$ cat src/rtl/ram_arbiter_if.sv
// Block-command bundle between the two requesters, the arbiter and the SDRAM controller.
// The arbiter uses the slave modport; requesters and the controller model sit on the master side.
interface ram_arbiter_if #(
  parameter int BlockWidth = 12
);
  logic                  img_req;
  logic [BlockWidth-1:0] img_block;
  logic                  img_gnt;
  logic                  img_done;
  logic                  sd_req;
  logic [BlockWidth-1:0] sd_block;
  logic                  sd_gnt;
  logic                  sd_done;
  logic                  ram_cmd_trigger;
  logic                  ram_cmd_ready;
  logic [BlockWidth-1:0] ram_cmd_block;
  logic                  ram_cmd_write;

  modport slave (
    input  img_req, img_block, img_done,
    input  sd_req, sd_block, sd_done,
    input  ram_cmd_ready,
    output img_gnt, sd_gnt,
    output ram_cmd_trigger, ram_cmd_block, ram_cmd_write
  );

  modport master (
    output img_req, img_block, img_done,
    output sd_req, sd_block, sd_done,
    output ram_cmd_ready,
    input  img_gnt, sd_gnt,
    input  ram_cmd_trigger, ram_cmd_block, ram_cmd_write
  );
endinterface

$ cat src/rtl/ram_arbiter.sv
// Two-requester SDRAM block-command arbiter: img (write) has priority, sd (read) gets a slot after MaxImgConsec img grants.
// Optional ownership watchdog enabled by defining RAM_ARB_TIMEOUT_EN.
//
// state | meaning
// IDLE  | choose next owner from pending requests
// ISSUE | command presented, waiting for ram_cmd_ready
// OWNED | owner holds the RAM until its done pulse
module ram_arbiter #(
  parameter int BlockWidth    = 12,
  parameter int MaxImgConsec  = 4,
  parameter int TimeoutCycles = 65535
) (
  input  logic             clk,
  input  logic             rst_,
  ram_arbiter_if.slave     bus,
  output logic             err_timeout
);

  localparam int CW = $clog2(MaxImgConsec + 1);
  localparam logic [CW-1:0] CONSEC_MAX = CW'(MaxImgConsec);

  if (MaxImgConsec < 1) begin : g_bad_consec
    $error("ram_arbiter: MaxImgConsec must be >= 1");
  end
  if (TimeoutCycles < 1) begin : g_bad_timeout
    $error("ram_arbiter: TimeoutCycles must be >= 1");
  end

  typedef enum logic [1:0] {
    IDLE  = 2'd0,
    ISSUE = 2'd1,
    OWNED = 2'd2
  } state_t;

  state_t                state_q, state_d;
  logic                  owner_img_q, owner_img_d;
  logic                  img_gnt_q, img_gnt_d;
  logic                  sd_gnt_q, sd_gnt_d;
  logic                  trig_q, trig_d;
  logic [BlockWidth-1:0] block_q, block_d;
  logic                  write_q, write_d;
  logic [CW-1:0]         consec_q, consec_d;
  logic                  owner_done;

`ifdef RAM_ARB_TIMEOUT_EN
  localparam int TW = $clog2(TimeoutCycles + 1);
  localparam logic [TW-1:0] TMO_LAST = TW'(TimeoutCycles - 1);
  logic [TW-1:0] tmo_q, tmo_d;
  logic          err_q, err_d;
`endif

  // Done from the non-owner is never looked at.
  assign owner_done = owner_img_q ? bus.img_done : bus.sd_done;

  always_comb begin
    state_d     = state_q;
    owner_img_d = owner_img_q;
    img_gnt_d   = img_gnt_q;
    sd_gnt_d    = sd_gnt_q;
    trig_d      = trig_q;
    block_d     = block_q;
    write_d     = write_q;
    consec_d    = consec_q;
`ifdef RAM_ARB_TIMEOUT_EN
    tmo_d       = '0;
    err_d       = err_q;
`endif
    case (state_q)
      IDLE: begin
        if (bus.img_req && !(bus.sd_req && consec_q == CONSEC_MAX)) begin
          owner_img_d = 1'b1;
          block_d     = bus.img_block;
          write_d     = 1'b1;
          trig_d      = 1'b1;
          state_d     = ISSUE;
          // img only wins with sd pending while below the limit, so +1 cannot overflow
          consec_d    = bus.sd_req ? consec_q + CW'(1) : '0;
        end else if (bus.sd_req) begin
          owner_img_d = 1'b0;
          block_d     = bus.sd_block;
          write_d     = 1'b0;
          trig_d      = 1'b1;
          state_d     = ISSUE;
          consec_d    = '0;
        end
      end
      ISSUE: begin
        if (bus.ram_cmd_ready) begin
          trig_d    = 1'b0;
          img_gnt_d = owner_img_q;
          sd_gnt_d  = !owner_img_q;
          state_d   = OWNED;
        end
`ifdef RAM_ARB_TIMEOUT_EN
        else if (tmo_q == TMO_LAST) begin
          trig_d  = 1'b0;
          err_d   = 1'b1;
          state_d = IDLE;
        end else begin
          tmo_d = tmo_q + TW'(1);
        end
`endif
      end
      OWNED: begin
        if (owner_done) begin
          img_gnt_d = 1'b0;
          sd_gnt_d  = 1'b0;
          state_d   = IDLE;
        end
`ifdef RAM_ARB_TIMEOUT_EN
        else if (tmo_q == TMO_LAST) begin
          img_gnt_d = 1'b0;
          sd_gnt_d  = 1'b0;
          err_d     = 1'b1;
          state_d   = IDLE;
        end else begin
          tmo_d = tmo_q + TW'(1);
        end
`endif
      end
      default: begin
        img_gnt_d = 1'b0;
        sd_gnt_d  = 1'b0;
        trig_d    = 1'b0;
        state_d   = IDLE;
      end
    endcase
  end

  always_ff @(posedge clk or negedge rst_) begin
    if (!rst_) begin
      state_q     <= IDLE;
      owner_img_q <= 1'b0;
      img_gnt_q   <= 1'b0;
      sd_gnt_q    <= 1'b0;
      trig_q      <= 1'b0;
      block_q     <= '0;
      write_q     <= 1'b0;
      consec_q    <= '0;
    end else begin
      state_q     <= state_d;
      owner_img_q <= owner_img_d;
      img_gnt_q   <= img_gnt_d;
      sd_gnt_q    <= sd_gnt_d;
      trig_q      <= trig_d;
      block_q     <= block_d;
      write_q     <= write_d;
      consec_q    <= consec_d;
    end
  end

`ifdef RAM_ARB_TIMEOUT_EN
  always_ff @(posedge clk or negedge rst_) begin
    if (!rst_) begin
      tmo_q <= '0;
      err_q <= 1'b0;
    end else begin
      tmo_q <= tmo_d;
      err_q <= err_d;
    end
  end
  assign err_timeout = err_q;
`else
  assign err_timeout = 1'b0;
`endif

  assign bus.img_gnt         = img_gnt_q;
  assign bus.sd_gnt          = sd_gnt_q;
  assign bus.ram_cmd_trigger = trig_q;
  assign bus.ram_cmd_block   = block_q;
  assign bus.ram_cmd_write   = write_q;

endmodule

$ cat src/flat_wrapper.sv
// flat-port wrapper written by rule: the top's interface ports become plain ports
module ram_arbiter_flat 
#(
  parameter int BlockWidth    = 12,
  parameter int MaxImgConsec  = 4,
  parameter int TimeoutCycles = 65535
)
  (clk, rst_, err_timeout, bus_img_req, bus_img_block, bus_img_done, bus_sd_req, bus_sd_block, bus_sd_done, bus_ram_cmd_ready, bus_img_gnt, bus_sd_gnt, bus_ram_cmd_trigger, bus_ram_cmd_block, bus_ram_cmd_write);
  ram_arbiter_if #(.BlockWidth(BlockWidth)) bus_i ();
  input  logic clk;
  input  logic rst_;
  output logic err_timeout;
  input wire logic [$bits(bus_i.img_req)-1:0] bus_img_req;
  input wire logic [$bits(bus_i.img_block)-1:0] bus_img_block;
  input wire logic [$bits(bus_i.img_done)-1:0] bus_img_done;
  input wire logic [$bits(bus_i.sd_req)-1:0] bus_sd_req;
  input wire logic [$bits(bus_i.sd_block)-1:0] bus_sd_block;
  input wire logic [$bits(bus_i.sd_done)-1:0] bus_sd_done;
  input wire logic [$bits(bus_i.ram_cmd_ready)-1:0] bus_ram_cmd_ready;
  output wire logic [$bits(bus_i.img_gnt)-1:0] bus_img_gnt;
  output wire logic [$bits(bus_i.sd_gnt)-1:0] bus_sd_gnt;
  output wire logic [$bits(bus_i.ram_cmd_trigger)-1:0] bus_ram_cmd_trigger;
  output wire logic [$bits(bus_i.ram_cmd_block)-1:0] bus_ram_cmd_block;
  output wire logic [$bits(bus_i.ram_cmd_write)-1:0] bus_ram_cmd_write;
  assign bus_i.img_req = bus_img_req;
  assign bus_i.img_block = bus_img_block;
  assign bus_i.img_done = bus_img_done;
  assign bus_i.sd_req = bus_sd_req;
  assign bus_i.sd_block = bus_sd_block;
  assign bus_i.sd_done = bus_sd_done;
  assign bus_i.ram_cmd_ready = bus_ram_cmd_ready;
  assign bus_img_gnt = bus_i.img_gnt;
  assign bus_sd_gnt = bus_i.sd_gnt;
  assign bus_ram_cmd_trigger = bus_i.ram_cmd_trigger;
  assign bus_ram_cmd_block = bus_i.ram_cmd_block;
  assign bus_ram_cmd_write = bus_i.ram_cmd_write;
  ram_arbiter #(.BlockWidth(BlockWidth), .MaxImgConsec(MaxImgConsec), .TimeoutCycles(TimeoutCycles)) u_core (.clk(clk), .rst_(rst_), .bus(bus_i), .err_timeout(err_timeout));
endmodule
$ cat config.mk
export PLATFORM = ihp-sg13g2
export DESIGN_NAME = ram_arbiter_flat
export DESIGN_NICKNAME = d
export VERILOG_FILES = /design/src/rtl/ram_arbiter_if.sv /design/src/rtl/ram_arbiter.sv /design/src/flat_wrapper.sv
export SDC_FILE = /design/constraint.sdc
export NUM_CORES = 1
export LEC_CHECK = 0
export BUFFER_PORTS_ARGS = -buffer_cell sg13g2_buf_4
export CAP_MARGIN = 10
export CORE_AREA = 17 17 80 83
export DETAILED_ROUTE_END_ITERATION = 8
export DIE_AREA = 0 0 97 100
export PLACE_DENSITY = 0.81
export SYNTH_ARGS = -nofsm -noshare
export SYNTH_HDL_FRONTEND = slang
export SYNTH_SLANG_ARGS = --single-unit
$ cat constraint.sdc
create_clock -name clk -period 2.9 [get_ports clk]
set_clock_uncertainty 0.1 [all_clocks]
set_input_delay 0.58 -clock clk [delete_from_list [all_inputs] [get_ports clk]]
set_output_delay 0.58 -clock clk [all_outputs]
set_load 0.01 [all_outputs]
# Word level (Yosys, flattened, before mapping)
# Cells that the tools add are included.
[totals]
reg_bits = 21
elab_cells = 48
out_inout_bits = 17
input_bits = 31
[classes]
reduce_logical = 10
mux = 22
eq_ne = 6
n_addsub = 1
bitwise_logic = 2
[ops]
columns = ["operator", "n"]
rows = [
  ["$mux 12", 2],
  ["$mux 1", 9],
  ["$mux 3", 3],
  ["$pmux 1 s3", 3],
  ["$reduce_and 3->1", 3],
  ["$mux 2", 4],
  ["$pmux 2 s3", 1],
  ["$add 3x1->3 const B", 1],
  ["$eq 3x3->1 const B", 1],
  ["$ne 3x2->1 const B", 1],
  ["$eq 2x1->1 const B", 1],
  ["$eq 2x2->1 const B", 1],
  ["$logic_and 1x1->1", 2],
  ["$logic_not 1->1", 2],
  ["$logic_not 2->1", 1],
  ["$ne 2x1->1 const B", 1],
  ["$ne 2x2->1 const B", 1],
  ["$not 1->1", 2],
  ["$reduce_and 2->1", 1],
  ["$reduce_bool 2->1", 1],
]

# Depth between registers and ports, before layout
[depth]
ltp_word = 6
mapped_depth = 5
depth_no_buf = 4

# Worst setup path after synthesis
# OpenSTA, ideal clock, no wires.
[synth_path]
kind = "input -> register"
from = "in bus_sd_req"
to = "reg u_core.block_q[11] (netlist: u_core.bus.ram_cmd_block[11])"
path_buffers = 1
slack_ns = 1.415
setup_time_ns = 0.122
t_arrival_ns = 1.263
required_ns = 2.678
path_stages = 5
path_cell_list = "nand2b_2 -> o21ai_1 -> buf_8 -> mux2_1 -> mux2_1"
[synth_via]
elab_chain_cells = 5
word_cells_on_any_way = 6
cone_classes = "mux: 1; reduce/logical: 5"
[synth_lines]
columns = ["element", "line", "source"]
rows = [
  ["start, declared", "flat_wrapper.sv:16", "input wire logic [$bits(bus_i.sd_req)-1:0] bus_sd_req;"],
  ["$logic_and 1x1->1", "ram_arbiter.sv:70", "if (bus.img_req && !(bus.sd_req && consec_q == CONSEC_MAX)) begin"],
  ["$logic_not 1->1", "ram_arbiter.sv:70", ""],
  ["$logic_and 1x1->1", "ram_arbiter.sv:70", ""],
  ["$reduce_bool 2->1 (no line)", "-", ""],
  ["$reduce_and 2->1 (no line)", "-", ""],
  ["end signal, assigned", "ram_arbiter.sv:146", "block_q <= block_d;"],
  ["end, declared", "ram_arbiter.sv:40", "logic [BlockWidth-1:0] block_q, block_d;"],
]
# Several ways; a longest one is shown, not always the timed one.
# A chain may end at the register's enable or synchronous reset.

# Final worst setup path
# Ends and elaborated chain as after synthesis.

==> run summary <==
chip width: 97 µm
initial antenna violation count: 0
Pwr Density: 422 nW/µm²
leakage: 93.7 nW
largest net degree at the start of global routing: 9
Crit. End Element: register
FMAX: 612 MHz
post-place setup slack: 1.04 ns
CTS root buf: buf_2
Startpoint Class: input pin
CP required: 2.89 ns
max-slew violations: 0
Total GRT Usage: 6.15%
io pins: 48
mapped cell area: 1910 µm²
drt first pass iters: 4
RSZ-0062 raised after global routing: no
Clk Latency, worst-skew pair: 0.20 ns
RR Endpoint: u_core.bus.ram_cmd_block[11]
Total Power: 1.11 mW
post-CTS setup repair buffer count: 0
Metal2 wire length: 2230 µm
Filler cells: 175
n_taps: 0
Worst Path Arrival: 1.63 ns
number of antenna-violating nets in the routed design: 0
worst-case clock buffer depth: 2
Core Region: 3770 µm²
final weighted congestion in routability-driven placement: 0.525
final setup margin: 1.27 ns
r2r startpoint: u_core.consec_q[0]
final core utilization: 69.5%
Mapped Avg Cell Area: 20.5 µm²
CP Max Fanout: 8
Yosys top cell area share: 54.0%
highest metal used: Metal4
Slew @ Worst Pin: 0.349 ns
count of warnings emitted by yosys: 1
Final min period: 1.63 ns
TritonCTS clock tree: built
TritonCTS Buffers: 5
sequential fraction of the synthesis area: 54.0%
Metal3 wire length: 1650 µm
Hold Path Depth: 1
combinational family with the most area after synthesis: multiplexers
Area contributors post-synth: dfrbpq_1 54%, mux2_1 21%, o21ai_1 4.3%, mux2_2 3.1%, nand2b_1 2.9%
Cell Rows: 16
HPWL after DPL: 3360 µm
clk slew on worst S/H paths: 0.07 ns
worst hold start: u_core.bus.ram_cmd_block[8]
area delta synth->final: 37.7%
max-fanout violation count: 0
CTS sink count: 21
Simple-Gate Fraction of Synth Area: 10.8%
final setup violation count: 0
Final #Nets: 178
Mapped Cells: 93
Synth Flop Type: dfrbpq_1
DR WL/cell: 26.8 µm
hold_ws: 0.225 ns
DRT iter0 DRCs: 47
Fin. Hold Viols: 0
relative slew slack: 86.1%
routed vias: 815
Die Height: 100 µm
vias per cell: 5.51
status: completed
proportion of synthesized area in mux cells: 24.1%
gr ovfl total: 0
final non-filler cell total: 148
first-pass GRT wire length: 6160 µm
H-tree depth: 2
R2R setup slack: 1.41 ns
Worst IR Drop VDD: 2.31 mV
starting density of the core: 50.5%
flops & latches, synth: 21
Syn Nets: 124
Hold Path End: u_core.bus.ram_cmd_block[8]
reg2reg path depth: 5
hold buffer count at CTS: 0
Worst Hold Class: register to register
synth unique cells: 20
Compound-Gate Fraction of Synth Area: 7.14%
fraction of final layout cells sized beyond drive strength 1: 37.2%
vias in the first global route: 919
Metal4 routed WL: 86 µm
total die area: 9700 µm²
port bufs: 46
Final TNS setup: 0 ns
final WL: 3970 µm
DRC Markers: 0
post-synthesis xor/xnor area fraction: 0%
Max Cap Viol: 0
critical path class: input pin to register
placed cells: 140
diodes inserted: 0
post-synth top area cell: dfrbpq_1
Post-CTS Resized: 0
Area after DPL: 2560 µm²
period utilization: 56.4%
Final Cell Area: 2620 µm²
-- flip-flops by register name, summed over array words and instances (netlist names) --
register                    cells
u_core.consec_q                 3
u_core.bus.img_gnt              1
u_core.bus.ram_cmd_trigger      1
u_core.bus.ram_cmd_block       12
u_core.bus.sd_gnt               1
u_core.state_q                  2
u_core.bus.ram_cmd_write        1
-- layout make-up --
class	instances	area [µm²]	area share, %
clock inverter	3	16.3	0.622
multi-input combinational	63	800	30.5
clock buffer	5	45.4	1.73
tie	1	7.26	0.277
inverter	4	21.8	0.830
timing repair buffer	51	704	26.8
sequential	21	1030	39.2
-- Yosys cell counts (all sizes together), types with 3 or more instances --
| library cell | instances |
|---|---|
| a21oi | 3 |
| nand2 | 7 |
| buf | 4 |
| nand2b | 7 |
| nor2b | 3 |
| mux2 | 25 |
| nor2 | 4 |
| dfrbpq | 21 |
| o21ai | 9 |
| inv | 4 |
-- where the power goes --
part,switching [mW],internal (mW)
Sequential,0.0617,0.571
Clock,0.0640,0.0375
Combinational,0.134,0.238
Total,0.260,0.847
-- worst max path at each step --
stage               start                            to  slack [ns]
3_3_place_gp   bus_sd_req   u_core.bus.ram_cmd_block[7]        1.10
6_report       bus_sd_req  u_core.bus.ram_cmd_block[11]        1.27
3_5_place_dp   bus_sd_req  u_core.bus.ram_cmd_block[11]        1.04
4_1_cts        bus_sd_req  u_core.bus.ram_cmd_block[11]        1.26
5_1_grt        bus_sd_req  u_core.bus.ram_cmd_block[11]        1.18
2_1_floorplan  bus_sd_req  u_core.bus.ram_cmd_block[11]        1.42
-- layout by cell type, fill, tap and decap left out, drive strengths merged, types with 3 or more instances in the layout --
cell,count
inv,7
buf,56
dfrbpq,21
nor2b,3
o21ai,9
nand2b,7
nor2,4
nand2,7
a21oi,3
mux2,25
-- routing by layer --
metal   GRT usage, %  vias up
Metal3          9.08       13
Metal2          16.7      361
Metal1             -      441
Metal5             0        -
Metal4             0        0
-- cells by family (layout without fill, tap and decap cells) --
kind of cell,after synthesis,in the layout
AO/OA/AOI/OAI,14,14
multiplexers,25,25
AND/OR/NAND/NOR,24,24
flip-flops,21,21
other,1,1
buffers and inverters,8,63
-- worst max-delay path: stages --
cell	delay, ns
buf_4	0.07
nand2b_2	0.05
o21ai_1	0.29
buf_1	0.29
mux2_1	0.22
mux2_1	0.12
Note: power is estimated with default switching activity, not from simulation.
